File: config.mk
export PLATFORM = ihp-sg13g2
export DESIGN_NAME = fetch_unit
export DESIGN_NICKNAME = d
export VERILOG_FILES = /design/src/rtl/pipeline_pkg.sv /design/src/rtl/if_id_reg.sv /design/src/rtl/fetch_unit.sv
export SDC_FILE = /design/constraint.sdc
export NUM_CORES = 1
export LEC_CHECK = 0
export CORE_ASPECT_RATIO = 1.1
export CORE_MARGIN = 24
export CORE_UTILIZATION = 60
export DETAILED_ROUTE_END_ITERATION = 10
export DONT_BUFFER_PORTS = 1
export HOLD_SLACK_MARGIN = 0.06
export PLACE_DENSITY = 0.79
export SLEW_MARGIN = 20
export SYNTH_ARGS = -nofsm -noshare
export SYNTH_HDL_FRONTEND = slang
export SYNTH_SLANG_ARGS = --single-unit
File: constraint.sdc
create_clock -name clk -period 4.4 [get_ports clk]
set_clock_uncertainty 0.2 [all_clocks]
set_input_delay 0.66 -clock clk [delete_from_list [all_inputs] [get_ports clk]]
set_output_delay 0.66 -clock clk [all_outputs]
set_load 0.02 [all_outputs]
File: src/rtl/pipeline_pkg.sv
// Shared pipeline definitions.
//   fetch_state_t : fetch sequencer states
//   NOP_INSTR     : canonical bubble instruction (addi x0, x0, 0)
//   PC_STEP       : sequential PC increment in bytes
package pipeline_pkg;

    typedef enum logic [1:0] {
        IDLE,
        WAIT,
        HOLD,
        DROP
    } fetch_state_t;

    localparam logic [31:0] NOP_INSTR = 32'h0000_0013;
    localparam int unsigned PC_STEP   = 4;

endpackage

File: src/rtl/if_id_reg.sv
// IF/ID pipeline register.
// Ports:
//   clk_i, rst_i       : clock, asynchronous active-high reset
//   flush_i            : insert a bubble (highest priority)
//   stall_i            : hold current contents
//   load_i             : capture instr_i / pc_i
//   instr_i, pc_i      : instruction and its PC from fetch
//   instr_o, pc_o      : registered instruction / PC
//   pc_plus4_o         : registered PC + 4
//   valid_o            : contents are a real instruction
module if_id_reg
    import pipeline_pkg::*;
#(
    parameter int unsigned ADDRESS_WIDTH = 32,
    parameter int unsigned DATA_WIDTH    = 32
) (
    input  logic                     clk_i,
    input  logic                     rst_i,
    input  logic                     flush_i,
    input  logic                     stall_i,
    input  logic                     load_i,
    input  logic [DATA_WIDTH-1:0]    instr_i,
    input  logic [ADDRESS_WIDTH-1:0] pc_i,
    output logic [DATA_WIDTH-1:0]    instr_o,
    output logic [ADDRESS_WIDTH-1:0] pc_o,
    output logic [ADDRESS_WIDTH-1:0] pc_plus4_o,
    output logic                     valid_o
);

    logic [DATA_WIDTH-1:0]    instr_q;
    logic [ADDRESS_WIDTH-1:0] pc_q;
    logic [ADDRESS_WIDTH-1:0] pc_plus4_q;
    logic                     valid_q;

    always_ff @(posedge clk_i or posedge rst_i) begin
        if (rst_i) begin
            instr_q    <= DATA_WIDTH'(NOP_INSTR);
            pc_q       <= '0;
            pc_plus4_q <= '0;
            valid_q    <= 1'b0;
        end else if (flush_i || (!stall_i && !load_i)) begin
            instr_q    <= DATA_WIDTH'(NOP_INSTR);
            pc_q       <= '0;
            pc_plus4_q <= '0;
            valid_q    <= 1'b0;
        end else if (!stall_i) begin
            instr_q    <= instr_i;
            pc_q       <= pc_i;
            pc_plus4_q <= pc_i + ADDRESS_WIDTH'(PC_STEP);
            valid_q    <= 1'b1;
        end
    end

    assign instr_o    = instr_q;
    assign pc_o       = pc_q;
    assign pc_plus4_o = pc_plus4_q;
    assign valid_o    = valid_q;

endmodule

File: src/rtl/fetch_unit.sv
// Instruction-fetch stage: owns the fetch PC, keeps at most one request outstanding to
// instruction memory, and feeds the IF/ID register without ever delivering a wrong-path
// instruction after a redirect.
// Ports:
//   clk, rst                      : clock, asynchronous active-high reset
//   StallFetch / StallDecode      : hazard-unit stalls
//   FlushDecode                   : bubble the IF/ID register
//   PCSrcE / PCTargetE            : redirect from execute
//   imem_req_valid/addr/ready     : request channel (valid may be withdrawn)
//   imem_resp_valid/data          : in-order response, >= 1 cycle after acceptance
//   InstrD / PCD / PCPlus4D / ValidD : IF/ID register outputs
module fetch_unit
    import pipeline_pkg::*;
#(
    parameter int unsigned              ADDRESS_WIDTH = 32,
    parameter int unsigned              DATA_WIDTH    = 32,
    parameter logic [ADDRESS_WIDTH-1:0] RESET_PC      = '0
) (
    input  logic                     clk,
    input  logic                     rst,
    input  logic                     StallFetch,
    input  logic                     StallDecode,
    input  logic                     FlushDecode,
    input  logic                     PCSrcE,
    input  logic [ADDRESS_WIDTH-1:0] PCTargetE,
    output logic                     imem_req_valid,
    output logic [ADDRESS_WIDTH-1:0] imem_req_addr,
    input  logic                     imem_req_ready,
    input  logic                     imem_resp_valid,
    input  logic [DATA_WIDTH-1:0]    imem_resp_data,
    output logic [DATA_WIDTH-1:0]    InstrD,
    output logic [ADDRESS_WIDTH-1:0] PCD,
    output logic [ADDRESS_WIDTH-1:0] PCPlus4D,
    output logic                     ValidD
);

    fetch_state_t             state_q, state_d;
    logic [ADDRESS_WIDTH-1:0] pc_q, pc_d;
    logic [DATA_WIDTH-1:0]    hold_q, hold_d;

    logic                     req_valid;
    logic [ADDRESS_WIDTH-1:0] req_addr;
    logic                     load;
    logic [DATA_WIDTH-1:0]    load_instr;
    logic [ADDRESS_WIDTH-1:0] pc_plus4;
    logic                     no_stall;

    assign pc_plus4 = pc_q + ADDRESS_WIDTH'(PC_STEP);
    assign no_stall = !StallFetch && !StallDecode;

    always_comb begin
        state_d    = state_q;
        pc_d       = pc_q;
        hold_d     = hold_q;
        req_valid  = 1'b0;
        req_addr   = pc_q;
        load       = 1'b0;
        load_instr = hold_q;

        unique case (state_q)
            IDLE: begin
                req_valid = !PCSrcE;
                if (req_valid && imem_req_ready) begin
                    state_d = WAIT;
                end
            end
            WAIT: begin
                if (PCSrcE) begin
                    // A response arriving with the redirect is simply dropped; otherwise the
                    // stale response is still in flight and must be swallowed later.
                    state_d = imem_resp_valid ? IDLE : DROP;
                end else if (imem_resp_valid && no_stall) begin
                    load       = 1'b1;
                    load_instr = imem_resp_data;
                    pc_d       = pc_plus4;
                    // Back-to-back issue keeps one instruction per cycle at k=1.
                    req_valid  = 1'b1;
                    req_addr   = pc_plus4;
                    state_d    = imem_req_ready ? WAIT : IDLE;
                end else if (imem_resp_valid) begin
                    hold_d  = imem_resp_data;
                    state_d = HOLD;
                end
            end
            HOLD: begin
                if (PCSrcE) begin
                    state_d = IDLE;
                end else if (no_stall) begin
                    load    = 1'b1;
                    pc_d    = pc_plus4;
                    state_d = IDLE;
                end
            end
            DROP: begin
                // The stale response leaves DROP even if a further redirect lands in the
                // same cycle, otherwise nothing would ever arrive to release us.
                if (imem_resp_valid) begin
                    state_d = IDLE;
                end
            end
        endcase

        if (PCSrcE) begin
            pc_d = PCTargetE;
        end
    end

    always_ff @(posedge clk or posedge rst) begin
        if (rst) begin
            state_q <= IDLE;
            pc_q    <= RESET_PC;
            hold_q  <= '0;
        end else begin
            state_q <= state_d;
            pc_q    <= pc_d;
            hold_q  <= hold_d;
        end
    end

    assign imem_req_valid = req_valid && !rst;
    assign imem_req_addr  = req_addr;

    if_id_reg #(
        .ADDRESS_WIDTH(ADDRESS_WIDTH),
        .DATA_WIDTH   (DATA_WIDTH)
    ) u_if_id_reg (
        .clk_i     (clk),
        .rst_i     (rst),
        .flush_i   (FlushDecode),
        .stall_i   (StallDecode),
        .load_i    (load),
        .instr_i   (load_instr),
        .pc_i      (pc_q),
        .instr_o   (InstrD),
        .pc_o      (PCD),
        .pc_plus4_o(PCPlus4D),
        .valid_o   (ValidD)
    );

endmodule

File: ihp-sg13g2_excerpts/config.mk
# Some lines of ihp-sg13g2/config.mk
# The design's config.mk overrides what is set with ?=.
export DONT_USE_CELLS += \
sg13g2_lgcp_1 \
sg13g2_sighold \
sg13g2_slgcp_1 \
sg13g2_dfrbp_2
export CORE_MARGIN ?= 17.5
export PLACE_DENSITY ?= 0.65
export MIN_ROUTING_LAYER    ?= Metal2
export MAX_ROUTING_LAYER    ?= Metal5
File: ihp-sg13g2_excerpts/tech.lef
# Some lines of ihp-sg13g2/lef/sg13g2_tech.lef
LAYER Metal2
  TYPE ROUTING ;
  DIRECTION VERTICAL ;
  PITCH 0.48 ;
  WIDTH 0.20 ;
END Metal2
LAYER Metal3
  TYPE ROUTING ;
  DIRECTION HORIZONTAL ;
  PITCH 0.42 ;
  WIDTH 0.20 ;
END Metal3
LAYER Metal4
  TYPE ROUTING ;
  DIRECTION VERTICAL ;
  PITCH 0.48 ;
  WIDTH 0.20 ;
END Metal4
LAYER Metal5
  TYPE ROUTING ;
  DIRECTION HORIZONTAL ;
  PITCH 0.42 ;
  WIDTH 0.20 ;
END Metal5
# Some lines of ihp-sg13g2/lef/sg13g2_stdcell.lef
SITE CoreSite
  CLASS CORE ;
  SIZE 0.48 BY 3.78 ;
END CoreSite
File: ihp-sg13g2_excerpts/setRC.tcl
# Some lines of ihp-sg13g2/setRC.tcl
# kohm/um and pF/um, for estimates until the routed wires are extracted.
set_layer_rc -layer Metal2 -resistance 2.53519E-03 -capacitance 1.69121E-04
set_layer_rc -layer Metal3 -resistance 1.54329E-03 -capacitance 1.82832E-04
set_layer_rc -layer Metal4 -resistance 6.31424E-04 -capacitance 1.66454E-04
set_layer_rc -layer Metal5 -resistance 6.84051E-04 -capacitance 8.57431E-05
set_wire_rc -signal -resistance 2.07259E-03 -capacitance 1.73072E-04
set_wire_rc -clock -resistance 2.48603E-03 -capacitance 1.44812E-04
File: ihp-sg13g2_excerpts/cells.lib
/* An excerpt, not the whole library; the values are those that the flow read. Cells: for some kinds
   of gate, the type with the most instances after synthesis (run 1). It also covers part of the
   worst setup path after layout (run 1). Delay tables are given for some arcs of that path, cut to
   the rows and columns near its slews and loads. Further tables are examples, with their first few
   index points only. Other cells, attributes and tables are omitted. */
/* ihp-sg13g2/lib/sg13g2_stdcell_typ_1p20V_25C.lib */
library (sg13g2_stdcell_typ_1p20V_25C) {
  delay_model : table_lookup;
  capacitive_load_unit (1,pf);
  leakage_power_unit : "1pW";
  time_unit : "1ns";
  voltage_unit : "1V";
  input_threshold_pct_fall : 50;
  input_threshold_pct_rise : 50;
  nom_temperature : 25;
  nom_voltage : 1.2;
  output_threshold_pct_fall : 50;
  output_threshold_pct_rise : 50;
  slew_lower_threshold_pct_fall : 20;
  slew_lower_threshold_pct_rise : 20;
  slew_upper_threshold_pct_fall : 80;
  slew_upper_threshold_pct_rise : 80;
  operating_conditions (sg13g2_stdcell_typ_1p20V_25C) {
    process : 1;
    temperature : 25;
    voltage : 1.2;
  }
  power_lut_template (POWER_7x7ds1) {
    variable_1 : input_transition_time;
    variable_2 : total_output_net_capacitance;
  }
  lu_table_template (TIMING_DELAY_7x7ds1) {
    variable_1 : input_net_transition;
    variable_2 : total_output_net_capacitance;
  }
  power_lut_template (passive_POWER_7x1ds1) {
    variable_1 : input_transition_time;
  }
  cell (sg13g2_a22oi_1) {
    area : 10.8486;
    cell_leakage_power : 138.865;
    pin (Y) {
      direction : "output";
      function : "!((A1*A2)+(B1*B2))";
      internal_power () {
        related_pin : "B2";
        rise_power (POWER_7x7ds1) {
          index_1 ("0.0186, 0.0966, 0.174");
          index_2 ("0.001, 0.0234");
          values ( \
            "0.00281697, 0.00308297", \
            "0.0025287, 0.00283682", \
            "0.00258575, 0.00281569" \
          );
        }
      }
    }
    pin (A1) {
      direction : "input";
      capacitance : 0.00310361;
      rise_capacitance : 0.00308057;
      fall_capacitance : 0.00312665;
    }
    pin (A2) {
      direction : "input";
      capacitance : 0.00309569;
      rise_capacitance : 0.00314706;
      fall_capacitance : 0.00304433;
    }
    pin (B1) {
      direction : "input";
      capacitance : 0.00303787;
      rise_capacitance : 0.00317505;
      fall_capacitance : 0.0029007;
    }
    pin (B2) {
      direction : "input";
      capacitance : 0.00301539;
      rise_capacitance : 0.00307879;
      fall_capacitance : 0.002952;
    }
  }
  cell (sg13g2_buf_1) {
    area : 7.2576;
    pin (X) {
      direction : "output";
      function : "A";
      timing () {
        related_pin : "A";
        timing_sense : positive_unate;
        timing_type : combinational;
        cell_rise (TIMING_DELAY_7x7ds1) {
          index_1 ("0.0966, 0.174");
          index_2 ("0.039, 0.0648");
          values ( \
            "0.192875, 0.26469", \
            "0.214343, 0.286279" \
          );
        }
      }
    }
    pin (A) {
      direction : "input";
      capacitance : 0.00226339;
      rise_capacitance : 0.00229273;
      fall_capacitance : 0.00223405;
    }
  }
  cell (sg13g2_dfrbpq_1) {
    area : 48.9888;
    cell_leakage_power : 510.516;
    pin (Q) {
      direction : "output";
      function : "IQ";
    }
    pin (CLK) {
      direction : "input";
      capacitance : 0.00276968;
      rise_capacitance : 0.00296935;
      fall_capacitance : 0.00253673;
      internal_power () {
        rise_power (passive_POWER_7x1ds1) {
          index_1 ("0.0186, 0.0966, 0.174");
          values ( \
            "0.0110468, 0.0106605, 0.0106869" \
          );
        }
      }
    }
    pin (D) {
      direction : "input";
      capacitance : 0.00141962;
      rise_capacitance : 0.00140953;
      fall_capacitance : 0.00142972;
    }
    pin (RESET_B) {
      direction : "input";
      capacitance : 0.00508666;
      rise_capacitance : 0.00509659;
      fall_capacitance : 0.00507838;
    }
    ff (IQ,IQN) {
      clear : "RESET_B'";
      clocked_on : "CLK";
      next_state : "D";
    }
  }
  cell (sg13g2_inv_1) {
    area : 5.4432;
    cell_leakage_power : 63.0032;
    pin (Y) {
      direction : "output";
      function : "!(A)";
    }
    pin (A) {
      direction : "input";
      capacitance : 0.00286745;
      rise_capacitance : 0.0029192;
      fall_capacitance : 0.00281571;
    }
  }
  cell (sg13g2_nand3_1) {
    area : 9.072;
    pin (Y) {
      direction : "output";
      function : "!(A*B*C)";
      timing () {
        related_pin : "C";
        timing_sense : negative_unate;
        timing_type : combinational;
        cell_fall (TIMING_DELAY_7x7ds1) {
          index_1 ("0.174, 0.3294");
          index_2 ("0.001, 0.0234");
          values ( \
            "0.099889, 0.250183", \
            "0.123249, 0.295429" \
          );
        }
      }
    }
    pin (A) {
      direction : "input";
      capacitance : 0.00287977;
      rise_capacitance : 0.00291574;
      fall_capacitance : 0.0028438;
    }
    pin (B) {
      direction : "input";
      capacitance : 0.00300949;
      rise_capacitance : 0.00311491;
      fall_capacitance : 0.00290407;
    }
    pin (C) {
      direction : "input";
      capacitance : 0.00297917;
      rise_capacitance : 0.00310025;
      fall_capacitance : 0.00285809;
    }
  }
  cell (sg13g2_nor4_1) {
    area : 10.8864;
    pin (Y) {
      direction : "output";
      function : "!(A+B+C+D)";
      timing () {
        related_pin : "C";
        timing_sense : negative_unate;
        timing_type : combinational;
        cell_rise (TIMING_DELAY_7x7ds1) {
          index_1 ("0.0966, 0.174, 0.3294");
          index_2 ("0.001, 0.0234, 0.039");
          values ( \
            "0.121566, 0.390387, 0.574334", \
            "0.138547, 0.414868, 0.598958", \
            "0.163263, 0.464243, 0.65016" \
          );
        }
      }
    }
    pin (A) {
      direction : "input";
      capacitance : 0.00298675;
      rise_capacitance : 0.0029524;
      fall_capacitance : 0.00302109;
    }
    pin (B) {
      direction : "input";
      capacitance : 0.003003;
      rise_capacitance : 0.00299387;
      fall_capacitance : 0.00301212;
    }
    pin (C) {
      direction : "input";
      capacitance : 0.00297233;
      rise_capacitance : 0.00298617;
      fall_capacitance : 0.00295848;
    }
    pin (D) {
      direction : "input";
      capacitance : 0.00283259;
      rise_capacitance : 0.00292446;
      fall_capacitance : 0.00274073;
    }
  }
  cell (sg13g2_or2_1) {
    area : 9.072;
    pin (X) {
      direction : "output";
      function : "(A+B)";
      timing () {
        related_pin : "A";
        timing_sense : positive_unate;
        timing_type : combinational;
        cell_fall (TIMING_DELAY_7x7ds1) {
          index_1 ("0.0186, 0.0966, 0.174");
          index_2 ("0.0234, 0.039");
          values ( \
            "0.157376, 0.193404", \
            "0.187558, 0.223618", \
            "0.209748, 0.246085" \
          );
        }
      }
    }
    pin (A) {
      direction : "input";
      capacitance : 0.00246875;
      rise_capacitance : 0.0024593;
      fall_capacitance : 0.00247819;
    }
    pin (B) {
      direction : "input";
      capacitance : 0.00229712;
      rise_capacitance : 0.00234896;
      fall_capacitance : 0.00224527;
    }
  }
}
# Word level (Yosys, flattened, before mapping)

Index checks and enable logic that the tools add are counted.

Bitwise gates (word level): 2
Eq/ne operators: 8
Add/subtract/negate cells: 1
Multiplexer cells: 33
Reductions and logical operators: 16

Operators by type and width:

| cell                  | count |
|---|---|
| $mux 32               | 14 |
| $pmux 32 s2           | 1 |
| $add 32x3->32 const B | 1 |
| $mux 2                | 8 |
| $pmux 2 s4            | 1 |
| $reduce_and 4->1      | 2 |
| $mux 1                | 7 |
| $logic_and 1x1->1     | 5 |
| $logic_not 1->1       | 5 |
| $eq 2x2->1 const B    | 2 |
| $ne 2x2->1 const B    | 2 |
| $ne 4x4->1 const B    | 1 |
| $pmux 1 s2            | 2 |
| $ne 3x3->1 const B    | 1 |
| $reduce_bool 3->1     | 1 |
| $eq 2x1->1 const B    | 1 |
| $logic_not 2->1       | 1 |
| $ne 2x1->1 const B    | 1 |
| $not 1->1             | 2 |
| $reduce_and 2->1      | 1 |
| $logic_or 1x1->1      | 1 |

Register bits after elaboration: 163
Logic and storage cells: 67
Input bits: 72
Output and inout port bits: 130

# Logic depth before layout (Yosys ltp)

Gate-level depths: netlist (run 1).

Depth in word-level cells: 10
Depth in mapped cells: 10
Mapped depth without buffers: 5

# Hierarchy

Synthesis (run 1) repeated with hierarchy kept, for this count alone.

Cell total of the unflattened synthesis: 894
Area total of the unflattened synthesis: 15723.8 um^2

By module, submodules not included:

| module     | cells an instance | area each (um^2) | sequential area each (um^2) | instances |
|---|---|---|---|---|
| fetch_unit | 490               | 8223.9           | 3233.3                      | 1 |
| if_id_reg  | 404               | 7499.9           | 4653.9                      | 1 |

# Least setup slack after synthesis (run 1)

Ideal clock, no wire load.

Path kind: input-to-output
Start: input port StallFetch
End: output port imem_req_addr[24]
Arrival time: 1.585 ns
Cell stages on the path: 7
Buffers on the path: 3
Path slack: 1.955 ns
Data required time: 3.540 ns
Cells stage by stage: or2_1 buf_1 nor4_1 buf_4 buf_1 nand3_1 xnor2_1

Cells in the longest elaborated chain, start to end: 6

Ends and longest elaborated chain:

| what               | line             | source |
|---|---|---|
| start: declaration | fetch_unit.sv:21 | `input logic StallFetch,` |
| $logic_not 1->1    | fetch_unit.sv:49 | `assign no_stall = !StallFetch && !StallDecode;` |
| $logic_and 1x1->1  | fetch_unit.sv:49 |  |
| $logic_and 1x1->1  | fetch_unit.sv:72 | `end else if (imem_resp_valid && no_stall) begin` |
| $mux 32            | fetch_unit.sv:72 |  |
| $mux 32            | fetch_unit.sv:68 | `if (PCSrcE) begin` |
| $mux 32            | fetch_unit.sv:60 | `unique case (state_q)` |
| end: declaration   | fetch_unit.sv:27 | `output logic [ADDRESS_WIDTH-1:0] imem_req_addr,` |

Every way passes these cells.

# Worst setup path in the final report (run 1)

Start: input port StallFetch
End: output port imem_req_addr[29]

The elaborated chain is that of the path after synthesis.

# The excerpt's cells in the synthesized netlist (run 1)

Cells by type:

| cell                          | count | total area (um^2) |
|---|---|---|
| dfrbpq_1                      | 161   | 7887.2 |
| inv_1                         | 89    | 484.4 |
| a22oi_1                       | 82    | 889.6 |
| buf_1                         | 46    | 333.8 |
| nand3_1                       | 38    | 344.7 |
| nor4_1                        | 2     | 21.8 |
| or2_1                         | 2     | 18.1 |
| types not in the excerpt (25) | 414   | 5035.0 |
| all cells                     | 834   | 15014.7 |

# Worst setup path after layout (run 1), arc by arc

With extracted wires. A load is pins plus wire; the timer also models wire resistance, so a delay can differ from the table's value at that load.

Path kind: input-to-output
Input arrival: 0.6600 ns

Arc by arc:

| cell    | pins | edges      | wire delay to the input (ns) | input transition (ns) | output load (pF) | arc delay (ns) |
|---|---|---|---|---|---|---|
| or2_1   | A->X | fall->fall | 0.0001                       | 0.0003                | 0.0343           | 0.1749 |
| nor4_1  | C->Y | fall->rise | 0.0011                       | 0.1172                | 0.0288           | 0.4602 |
| buf_2   | A->X | rise->rise | 0.0007                       | 0.5195                | 0.0550           | 0.2751 |
| buf_1   | A->X | rise->rise | 0.0028                       | 0.1236                | 0.0441           | 0.2142 |
| nand3_1 | C->Y | rise->fall | 0.0007                       | 0.1848                | 0.0074           | 0.1451 |
| xnor2_1 | B->Y | fall->rise | 0.0001                       | 0.1072                | 0.0240           | 0.2242 |

Arrival time: 2.1595 ns
Data required time: 3.5400 ns
Path slack: 1.3805 ns

==> metrics.csv, run 1 <==
stage,metric,value,unit
layout,Post-Layout Cell Count,881,
clock_network,Max clock buf depth,3,
detailed_routing,TritonRoute pass-1 iters,4,
clock_network,root buffer cell,buf_8,
timing,period utilization,68.6,%
critical_path,worst-path fanout max,8,
critical_path,Critical Path Slowest Stage Cell,nor4_1,
global_route,vias in the first global route,6311,
logic_synthesis,share of the synthesized area in the top cell type,52.5,%
global_route,GRT Residual Overflow,0,
timing,Worst Max-Slew Pin Slew,0.520,ns
floorplan,Chip Width,199,µm
pwr,switch share,18.4,%
floorplan,Initial Util,61.3,%
layout,antenna fix cells,0,
run_status,outcome,"complete, but fails checks",
pwr,clock share of power,36.5,%
global_route,Tot GR Track Use,10.1,%
timing,WHS,0.0938,ns
layout,# fillers,1121,
clock_network,Worst-Skew Late Latency,0.37,ns
logic_synthesis,post-synthesis sequential area ratio,52.5,%
layout,area grow syn2layout,7.85,%
critical_path,Crit path arrival time,2.16,ns
critical_path,"Buf+Inv Stages, Crit Path",2,
floorplan,Die H,214,µm
logic_synthesis,"Avg Cell Area, Syn",18.0,µm²
logic_synthesis,synthesized area,15000,µm²
floorplan,Rows,43,
placement,# port buffers,0,
floorplan,core area,24500,µm²
critical_path,Reg-to-Reg Start,state_q[1],
logic_synthesis,Synth Instances,834,
clock_network,TritonCTS Buffers,49,
critical_path,critical path's top delay family,simple AND/OR/NAND/NOR gates,
critical_path,Max stage delay on crit path,0.46,ns
pwr,Comb power frac,9.1,%
hold_path,Hold WC Path Type,reg2reg,
detailed_routing,vias per inst,7.16,
timing,RSZ-0062 raised after global routing,false,
clock_network,"Reg clk slew, reported paths",0.02,ns
clock_network,CTS hold repair buffers,0,
pwr,leakage power total,629,nW
floorplan,Tap Cells,0,
logic_synthesis,Synth area leader,dfrbpq_1,
placement,DP Area,14700,µm²
clock_network,CTS sink count,161,
clock_network,CTS H-Tree Depth,5,
flow_run,max_cap viols,0,
pwr,Internal,3.48,mW
critical_path,CP startpoint,StallFetch,
clock_network,Resized Gates After CTS,0,
logic_synthesis,Cell variety after synth,32,
detailed_routing,DRC viols,0,
timing,max-slew violation count,0,
pwr,Peak supply drop,0.00380,V
run_status,violated checks,fanout limit,
detailed_routing,DRT iter0 DRCs,412,
logic_synthesis,ranking of synthesized cells by area,"dfrbpq_1 (53%), mux2_1 (8.2%), a22oi_1 (5.9%), xnor2_1 (4.1%), o21ai_1 (3.6%)",
layout,Storage cell area,7890,µm²
hold_path,min-delay src,u_if_id_reg.instr_o[1],
floorplan,Die Footprint,42500,µm²
placement,Post-DP HPWL,25500,µm
clock_network,Post-CTS Setup Bufs,0,
detailed_routing,post-route ant nets,0,
logic_synthesis,Post-Synthesis Net Count,906,
logic_synthesis,Syn. warnings,1,
timing,total negative slack,0,ns
clock_network,CTS tree,done,
placement,Cells after DPL,831,
detailed_routing,wire per inst,36.7,µm
timing,Slew HR,79.3,%
layout,fin area,16200,µm²
timing,Final Hold Vio Count,0,
detailed_routing,routed wire length,32300,µm
critical_path,CP Class,in2out,
layout,share of layout cells above drive strength 1,6.47,%
critical_path,critical-path cell list,or2_1 > nor4_1 > buf_2 > buf_1 > nand3_1 > xnor2_1,
layout,area of the multi-input gates,5690,µm²
pwr,register share of total power,54.4,%
pwr,PwrDens,263,nW/µm²
timing,fmax,331,MHz
layout,nets,954,
placement,Placer Congestion,0.561,
timing,pins over their fanout limit,1,
detailed_routing,routed via count,6307,
timing,post-layout min period,3.02,ns
global_route,first-pass GRT wire length,48200,µm
logic_synthesis,"FF+latch count, synth",161,
critical_path,Worst setup EP type,primary output,
critical_path,critical path launch point type,primary input,
timing,setup violators final,0,
critical_path,CP Data Required Time,3.54,ns
floorplan,Ports,202,
global_route,largest net degree at the start of global routing,61,
global_route,initial antenna violation count,0,
pwr,Switch Pwr,0.785,mW
## layer usage
layer	GRT usage [%]	vias up	routed length, µm	share of wire (%)
Metal2	24.9	3022	16300	50
Metal5	0	-	0	0
Metal4	0.692	0	1490	4.6
Metal1	-	3066	-	-
Metal3	15.9	219	14600	45
## path summary, 6_finish.rpt
check | slack (ns) | depth (start not counted) | end
max in group asynchronous | 2.49 | 6 | u_if_id_reg.instr_o[23]
worst min-delay path | 0.09 | 2 | u_if_id_reg.instr_o[1]
worst max-delay path | 1.38 | 6 | imem_req_addr[29]
worst min register to register | 0.09 | 2 | u_if_id_reg.instr_o[1]
min in group asynchronous | 0.40 | 1 | u_if_id_reg.pc_o[22]
worst max register to register | 1.96 | 9 | u_if_id_reg.instr_o[23]
## power groups by stage
| stage | clock network [mW] | logic [mW] | registers, mW |
|---|---|---|---|
| after floorplan | 0 | 0.382 | 2.29 |
| after global placement | 0 | 0.372 | 2.32 |
| after detailed placement | 0 | 0.386 | 2.33 |
| after CTS | 1.57 | 0.388 | 2.32 |
| after global routing | 1.64 | 0.426 | 2.33 |
| final | 1.56 | 0.390 | 2.32 |
## cell type report
type	count	share of cell area (%)
repair buffers	86	3.88
flip-flops and latches	161	48.7
clock inverters	1	0.0336
inverters	89	2.99
multi-input cells	495	35.1
clock buffers	49	9.29
## cells in the mapped netlist
master    instances
nor2_1           31
nand3_1          38
a21oi_1           9
a221oi_1          9
buf_1            46
nand4_1          21
nand2b_1          9
dfrbpq_1        161
buf_16            1
mux2_1           68
nand3b_1          1
xor2_1           28
nor2b_1           3
nor3_1            5
and2_1            9
inv_1            89
a22oi_1          82
buf_2            19
a21o_1            4
o21ai_1          60
nand2_2           1
buf_8             8
nor4_1            2
and4_2            1
or2_1             2
and4_1            3
buf_4            15
nor4_2            4
nand2_1          57
and3_1            4
xnor2_1          42
or4_1             2
## metrics by stage
stage               power (mW)  setup WS, ns  util, %
finish                    4.26          1.38     66.1
global route              4.39          1.29     66.1
detailed placement        2.72          1.38     60.0
global placement          2.69          1.56     60.0
CTS                       4.27          1.37     66.1
floorplan                 2.67         0.592        -
## cell families (layout without fill, tap and decap cells)
| logic type | Yosys count | after routing | synth area share (%) |
|---|---|---|---|
| AOI/OAI and AO/OA | 164 | 164 | 11.3 |
| buffers and inverters | 178 | 225 | 9.61 |
| and+or+nand+nor | 193 | 193 | 11.6 |
| xor gates and xnor gates | 70 | 70 | 6.77 |
| DFF | 161 | 161 | 52.5 |
| muxes | 68 | 68 | 8.22 |
## tightest hold or removal path, delay by kind of cell (launching register included)
| family | cells | cell delay [ns] |
|---|---|---|
| flip-flops | 1 | 0.17 |
| AO/OA/AOI/OAI | 1 | 0.05 |
| AND/OR/NAND/NOR | 1 | 0.03 |
## flip-flops by register name, summed over array words and instances (netlist names)
register and count:
u_if_id_reg.pc_o 30, pc_q 32, u_if_id_reg.valid_o 1, state_q 2, hold_q 32, u_if_id_reg.instr_o 32, u_if_id_reg.pc_plus4_o 32
## placed cells by master, fill, tap and decap left out, types with 3 or more instances in the layout
cell | netlist | final
a21o_1 | 4 | 4
a21oi_1 | 9 | 9
a221oi_1 | 9 | 9
a22oi_1 | 82 | 82
and2_1 | 9 | 9
and3_1 | 4 | 4
and4_1 | 3 | 3
buf_1 | 46 | 84
buf_16 | 1 | 16
buf_8 | 8 | 33
dfrbpq_1 | 161 | 161
inv_1 | 89 | 90
mux2_1 | 68 | 68
nand2_1 | 57 | 57
nand2b_1 | 9 | 9
nand3_1 | 38 | 38
nand4_1 | 21 | 21
nor2_1 | 31 | 31
nor2b_1 | 3 | 3
nor3_1 | 5 | 5
nor4_2 | 4 | 4
o21ai_1 | 60 | 60
xnor2_1 | 42 | 42
xor2_1 | 28 | 28
No activity file was read; power rests on OpenSTA's default activity.
==> run 2: changes to the inputs <==
--- a/config.mk
+++ b/config.mk
@@ -7,11 +7,11 @@
 export LEC_CHECK = 0
 export CORE_ASPECT_RATIO = 1.1
 export CORE_MARGIN = 24
-export CORE_UTILIZATION = 60
+export CORE_UTILIZATION = 56
 export DETAILED_ROUTE_END_ITERATION = 10
 export DONT_BUFFER_PORTS = 1
 export HOLD_SLACK_MARGIN = 0.06
-export PLACE_DENSITY = 0.79
+export PLACE_DENSITY = 0.78
 export SLEW_MARGIN = 20
 export SYNTH_ARGS = -nofsm -noshare
 export SYNTH_HDL_FRONTEND = slang
==> constraint.sdc (replaced) <==
create_clock -name clk -period 2.6 [get_ports clk]
set_clock_uncertainty 0.2 [all_clocks]
set_input_delay 0.39 -clock clk [delete_from_list [all_inputs] [get_ports clk]]
set_output_delay 0.39 -clock clk [all_outputs]
set_load 0.02 [all_outputs]
==> metrics.csv, run 2 (synthesized netlist as in run 1, its figures left out) <==
stage,metric,value,unit,change
critical_path,Critical Path Slowest Stage Cell,nor4_2,,was nor4_1
timing,setup violators final,0,,unchanged
pwr,register share of total power,53.0,%,was 54.4%
layout,nets,1082,,was 954
critical_path,"Buf+Inv Stages, Crit Path",1,,was 2
placement,Post-DP HPWL,26300,µm,"was 25,500 µm"
critical_path,Reg-to-Reg Start,pc_q[12],,was state_q[1]
layout,share of layout cells above drive strength 1,6.64,%,was 6.47%
layout,area grow syn2layout,21.1,%,was 7.85%
pwr,Switch Pwr,1.40,mW,was 0.785 mW
pwr,Comb power frac,11.4,%,was 9.1%
floorplan,core area,25900,µm²,"was 24,500 µm²"
clock_network,TritonCTS Buffers,49,,unchanged
pwr,clock share of power,35.7,%,was 36.5%
critical_path,critical register-to-register path endpoint,pc_q[21],,was u_if_id_reg.instr_o[23]
floorplan,Rows,44,,was 43
critical_path,CP Class,reg2out,,was in2out
critical_path,Crit path arrival time,1.91,ns,was 2.16 ns
run_status,outcome,"complete, but fails checks",,unchanged
hold_path,min-delay src,PCSrcE,,was u_if_id_reg.instr_o[1]
critical_path,Worst setup EP type,primary output,,unchanged
timing,Slew HR,79.5,%,was 79.3%
global_route,largest net degree at the start of global routing,61,,unchanged
floorplan,Chip Width,204,µm,was 199 µm
detailed_routing,DRC viols,0,,unchanged
hold_path,WHS Endpoint,pc_q[16],,was u_if_id_reg.instr_o[1]
floorplan,Die H,220,µm,was 214 µm
timing,max-slew violation count,0,,unchanged
critical_path,critical path launch point type,flop,,was primary input
pwr,PwrDens,408,nW/µm²,was 263 nW/µm²
detailed_routing,post-route ant nets,0,,unchanged
clock_network,Max clock buf depth,3,,unchanged
critical_path,Worst R2R Path Depth,8,,was 9
hold_path,hold path cells,2,,unchanged
critical_path,critical path's top delay family,simple AND/OR/NAND/NOR gates,,unchanged
placement,Cells after DPL,844,,was 831
detailed_routing,vias per inst,6.96,,was 7.16
timing,fmax,401,MHz,
clock_network,CTS H-Tree Depth,5,,unchanged
timing,RSZ-0062 raised after global routing,false,,unchanged
clock_network,Worst-Skew Late Latency,0.38,ns,was 0.37 ns
layout,most frequent cells in the layout,"dfrbpq_1 (161), dlygate4sd3_1 (112), buf_1 (91)",,"was dfrbpq_1 (161), inv_1 (90), buf_1 (84)"
detailed_routing,DRT iter0 DRCs,527,,was 412
global_route,Tot GR Track Use,10.8,%,was 10.1%
pwr,Internal,6.02,mW,was 3.48 mW
layout,antenna fix cells,0,,unchanged
floorplan,Die Footprint,44900,µm²,"was 42,500 µm²"
floorplan,Initial Util,57.9,%,was 61.3%
global_route,initial antenna violation count,0,,unchanged
detailed_routing,wire per inst,36.5,µm,was 36.7 µm
critical_path,CP Data Required Time,2.01,ns,was 3.54 ns
floorplan,Ports,202,,unchanged
timing,Worst Max-Slew Pin Slew,0.513,ns,was 0.520 ns
critical_path,register-to-register setup slack,0.11,ns,was 1.96 ns
clock_network,CTS tree,done,,unchanged
critical_path,Max stage delay on crit path,0.36,ns,was 0.46 ns
clock_network,"Reg clk slew, reported paths",0.03,ns,was 0.02 ns
global_route,first-pass GRT wire length,54500,µm,"was 48,200 µm"
critical_path,critical-path cell list,nand4_1 > nor4_2 > and2_1 > nand3_1 > xnor2_1 > buf_2,,was or2_1 > nor4_1 > buf_2 > buf_1 > nand3_1 > xnor2_1
timing,pins over their fanout limit,1,,unchanged
clock_network,CTS sink count,161,,unchanged
layout,Post-Layout Cell Count,1009,,was 881
timing,period utilization,96.0,%,
placement,# port buffers,0,,unchanged
timing,total negative slack,0,ns,unchanged
global_route,GRT Residual Overflow,0,,unchanged
pwr,Peak supply drop,0.00702,V,was 0.00380 V
timing,post-layout min period,2.50,ns,
detailed_routing,routed via count,7019,,"was 6,307"
pwr,leakage power total,644,nW,was 629 nW
placement,Placer Congestion,0.553,,was 0.561
global_route,vias in the first global route,6960,,"was 6,311"
floorplan,Tap Cells,0,,unchanged
pwr,switch share,18.8,%,was 18.4%
flow_run,max_cap viols,0,,unchanged
layout,# fillers,1083,,"was 1,121"
hold_path,Hold WC Path Type,in2reg,,was reg2reg
detailed_routing,TritonRoute pass-1 iters,4,,unchanged
detailed_routing,routed wire length,36800,µm,"was 32,300 µm"
layout,"most common cell after layout, fill and taps aside",dfrbpq_1,,unchanged
run_status,violated checks,fanout limit,,unchanged
timing,Final Hold Vio Count,0,,unchanged
critical_path,worst-path fanout max,8,,unchanged
clock_network,root buffer cell,buf_8,,unchanged
-- run 2: cell count changes in the layout (fill, tap and decap cells not counted) --
cell,change
dlygate4sd3_1,+112
buf_1,+7
buf_2,+6
buf_4,+2
buf_8,+1
inv_1,-1
inv_2,+1
-- run 2: power groups by stage --
stage | Clock, mW | Combinational, mW | Sequential (mW)
2_1_floorplan | 0 | 0.647 | 3.85
3_3_place_gp | 0 | 0.643 | 3.92
3_5_place_dp | 0 | 0.669 | 3.94
4_1_cts | 2.65 | 0.817 | 3.92
5_1_grt | 2.78 | 0.904 | 3.95
6_report | 2.65 | 0.843 | 3.93
-- run 2: worst max-delay path by stage --
stage,startpoint,endpoint,depth (start not counted)
floorplan,rst,hold_q[0],1
global placement,StallFetch,imem_req_addr[25],7
detailed placement,StallFetch,u_if_id_reg.instr_o[13],8
CTS,pc_q[5],imem_req_addr[21],5
global route,pc_q[12],imem_req_addr[25],6
finish,pc_q[12],imem_req_addr[25],6
-- run 2: repair_timing --
action / in CTS / in global routing
hold buffers: 112 / 0
setup buffers: 0 / 3
hold endpoints to repair: 99 / 0
endpoints found under the setup margin: 0 / 8
gates resized for setup: 0 / 0
-- run 2: final cells by class --
class	count	area [µm²]	area share, %
flip-flops and latches	161	7890	43.4
multi-input cells	495	5690	31.3
repair buffers	214	2610	14.4
clock buffers	49	1500	8.27
inverters	89	486	2.67
clock inverters	1	5.44	0.0299
-- run 2: routing by layer --
metal   track usage [%]  wire length (µm)
Metal3             16.1             15700
Metal2             27.9             19200
Metal5                0                37
Metal4            0.354              1870
-- run 2: per-stage QoR --
stage               setup slack [ns]  hold slack (ns)  cell area, µm²  power (mW)  utilization, %
floorplan                      0.406           0.0623           15000        4.50               -
finish                         0.104           0.0331           18200        7.41            70.1
global route                0.000364           0.0901           18200        7.63            70.1
detailed placement             0.432           0.0841           14800        4.61            57.1
global placement               0.502           0.0759           14800        4.57            57.1
CTS                           0.0759           0.0671           18100        7.38            69.9
==> run 3: changes to the inputs <==
--- a/config.mk
+++ b/config.mk
@@ -7,11 +7,11 @@
 export LEC_CHECK = 0
 export CORE_ASPECT_RATIO = 1.1
 export CORE_MARGIN = 24
-export CORE_UTILIZATION = 56
+export CORE_UTILIZATION = 51
 export DETAILED_ROUTE_END_ITERATION = 10
 export DONT_BUFFER_PORTS = 1
 export HOLD_SLACK_MARGIN = 0.06
-export PLACE_DENSITY = 0.78
+export PLACE_DENSITY = 0.69
 export SLEW_MARGIN = 20
 export SYNTH_ARGS = -nofsm -noshare
 export SYNTH_HDL_FRONTEND = slang
==> constraint.sdc (replaced) <==
create_clock -name clk -period 2.8 [get_ports clk]
set_clock_uncertainty 0.2 [all_clocks]
set_input_delay 0.42 -clock clk [delete_from_list [all_inputs] [get_ports clk]]
set_output_delay 0.42 -clock clk [all_outputs]
set_load 0.02 [all_outputs]
==> metrics.csv, run 3 (synthesized netlist as in run 1, its figures left out) <==
stage,metric,value,unit,change
timing,pins over their fanout limit,1,,unchanged
critical_path,Worst R2R Path Depth,8,,unchanged
clock_network,TritonCTS Buffers,49,,unchanged
pwr,register share of total power,53.1,%,was 53.0%
critical_path,Worst setup EP type,primary output,,unchanged
timing,post-layout min period,2.55,ns,
clock_network,CTS sink count,161,,unchanged
layout,most frequent cells in the layout,"dfrbpq_1 (161), dlygate4sd3_1 (100), buf_1 (92)",,"was dfrbpq_1 (161), dlygate4sd3_1 (112), buf_1 (91)"
placement,Cells after DPL,837,,was 844
detailed_routing,DRT iter0 DRCs,446,,was 527
pwr,leakage power total,800,nW,was 644 nW
floorplan,Die Footprint,48200,µm²,"was 44,900 µm²"
critical_path,Max stage delay on crit path,0.41,ns,was 0.36 ns
pwr,Switch Pwr,1.29,mW,was 1.40 mW
layout,Post-Layout Cell Count,990,,"was 1,009"
floorplan,Tap Cells,0,,unchanged
detailed_routing,routed wire length,36000,µm,"was 36,800 µm"
pwr,PwrDens,383,nW/µm²,was 408 nW/µm²
critical_path,worst-path fanout max,8,,unchanged
clock_network,"Reg clk slew, reported paths",0.03,ns,about the same
detailed_routing,post-route ant nets,0,,unchanged
global_route,largest net degree at the start of global routing,54,,was 61
floorplan,Initial Util,52.9,%,was 57.9%
critical_path,critical path launch point type,flop,,unchanged
pwr,switch share,18.8,%,about the same
floorplan,Rows,46,,was 44
detailed_routing,DRC viols,0,,unchanged
detailed_routing,vias per inst,6.92,,was 6.96
critical_path,critical-path cell list,and4_2 > nand2_2 > nor4_2 > nand3_1 > xnor2_1,,was nand4_1 > nor4_2 > and2_1 > nand3_1 > xnor2_1 > buf_2
clock_network,CTS H-Tree Depth,5,,unchanged
hold_path,Hold WC Path Type,in2reg,,unchanged
critical_path,Reg-to-Reg Start,state_q[0],,was pc_q[12]
pwr,Internal,5.56,mW,was 6.02 mW
global_route,Metal3 usage,15.0,%,was 16.1%
critical_path,Critical Path Slowest Stage Cell,nor4_2,,unchanged
timing,period utilization,91.2,%,
placement,worst slack at placement,0.517,ns,was 0.432 ns
placement,# port buffers,0,,unchanged
critical_path,CP Class,reg2out,,unchanged
timing,Worst Max-Slew Pin Slew,0.522,ns,was 0.513 ns
global_route,Metal2 usage,25.1,%,was 27.9%
critical_path,Worst Setup EP,imem_req_addr[20],,was imem_req_addr[25]
pwr,Comb power frac,10.9,%,was 11.4%
clock_network,Max clock buf depth,3,,unchanged
timing,RSZ-0062 raised after global routing,false,,unchanged
global_route,Tot GR Track Use,9.90,%,was 10.8%
timing,Final WS setup,0.245,ns,was 0.104 ns
layout,nets,1063,,"was 1,082"
placement,Post-DP HPWL,26600,µm,"was 26,300 µm"
global_route,busiest grt layer,Metal2,,unchanged
timing,max-slew violation count,0,,unchanged
critical_path,critical register-to-register path endpoint,pc_q[5],,was pc_q[21]
placement,Placer Congestion,0.558,,was 0.553
global_route,GRT Metal4 Usage,0.713,%,was 0.354%
clock_network,Resized Gates After CTS,0,,unchanged
layout,"most common cell after layout, fill and taps aside",dfrbpq_1,,unchanged
layout,area grow syn2layout,19.3,%,was 21.1%
critical_path,CP startpoint,pc_q[4],,was pc_q[12]
critical_path,CP Data Required Time,2.18,ns,was 2.01 ns
clock_network,CTS tree,done,,unchanged
layout,antenna fix cells,0,,unchanged
layout,# fillers,1325,,"was 1,083"
floorplan,Chip Width,212,µm,was 204 µm
detailed_routing,wire per inst,36.4,µm,was 36.5 µm
layout,share of layout cells above drive strength 1,5.96,%,was 6.64%
floorplan,Die H,228,µm,was 220 µm
global_route,first-pass GRT wire length,53600,µm,"was 54,500 µm"
clock_network,Worst-Skew Late Latency,0.38,ns,about the same
layout,Final Core Density,63.1,%,was 70.1%
timing,Slew HR,79.2,%,was 79.5%
global_route,GRT Residual Overflow,0,,unchanged
timing,total negative slack,0,ns,unchanged
pwr,Peak supply drop,0.00784,V,was 0.00702 V
critical_path,register-to-register setup slack,0.47,ns,was 0.11 ns
floorplan,Ports,202,,unchanged
global_route,initial antenna violation count,0,,unchanged
floorplan,core area,28400,µm²,"was 25,900 µm²"
global_route,vias in the first global route,6963,,"was 6,960"
pwr,clock share of power,36.0,%,was 35.7%
clock_network,root buffer cell,buf_8,,unchanged
hold_path,hold path cells,2,,unchanged
timing,Final Hold Vio Count,0,,unchanged
flow_run,max_cap viols,0,,unchanged
detailed_routing,routed via count,6853,,"was 7,019"
timing,setup violators final,0,,unchanged
run_status,violated checks,fanout limit,,unchanged
timing,fmax,391,MHz,
detailed_routing,TritonRoute pass-1 iters,5,,was 4
critical_path,Crit path arrival time,1.93,ns,was 1.91 ns
run_status,outcome,"complete, but fails checks",,unchanged
run 3: cell types whose count changed in the layout (fill, tap and decap cells not counted), sizes merged:
cell	previous run	this run
dlygate4sd3	112	100
buf	151	144
run 3: layer usage:
layer,wire length (µm),vias to the layer above
Metal4,2020,10
Metal2,18200,3285
Metal1,-,3284
Metal3,15700,274
Metal5,76,-
run 3: how the worst min path moves through the flow:
stage,start,endpoint,slack (ns)
6_report,PCSrcE,pc_q[21],0.02
5_1_grt,imem_resp_data[29],u_if_id_reg.instr_o[29],0.07
4_1_cts,imem_resp_data[15],u_if_id_reg.instr_o[15],0.06
3_5_place_dp,u_if_id_reg.instr_o[0],u_if_id_reg.instr_o[0],0.08
3_3_place_gp,u_if_id_reg.instr_o[4],u_if_id_reg.instr_o[4],0.08
2_1_floorplan,u_if_id_reg.instr_o[0],u_if_id_reg.instr_o[0],0.06
run 3: area by class of cell:
| class | count | area [µm²] | area share, % |
|---|---|---|---|
| Multi-Input combinational cell | 495 | 5690 | 31.8 |
| Clock inverter | 1 | 5.44 | 0.0304 |
| Clock buffer | 49 | 1500 | 8.40 |
| Timing Repair Buffer | 195 | 2340 | 13.1 |
| Inverter | 89 | 486 | 2.71 |
| Sequential cell | 161 | 7890 | 44.0 |
run 3: through the flow:
stage	cell area, µm²	total power [mW]	hold slack, ns
4_1_cts	17900	6.85	0.0622
5_1_grt	17900	7.06	0.0724
6_report	17900	6.85	0.0210
3_5_place_dp	14700	4.28	0.0788
3_3_place_gp	14700	4.24	0.0760
2_1_floorplan	15000	4.18	0.0623
run 3: critical path: cells and delay by family, from the launching register on:
kind                      cells  cell delay (ns)
DFF                           1             0.28
and+or+nand+nor               4             1.00
xor gates and xnor gates      1             0.27
run 3: power groups by stage:
stage / Clock [mW] / Sequential [mW] / Combinational [mW]
floorplan: 0 / 3.58 / 0.601
global placement: 0 / 3.65 / 0.600
detailed placement: 0 / 3.65 / 0.625
CTS: 2.47 / 3.64 / 0.738
global route: 2.59 / 3.66 / 0.810
finish: 2.47 / 3.64 / 0.748
run 3: repair_timing:
| item | 4_1_cts | 5_1_grt |
|---|---|---|
| setup buffers | 0 | 3 |
| endpoints found under the setup margin | 0 | 4 |
| hold buffers | 99 | 1 |
| endpoints found under the hold margin | 94 | 1 |
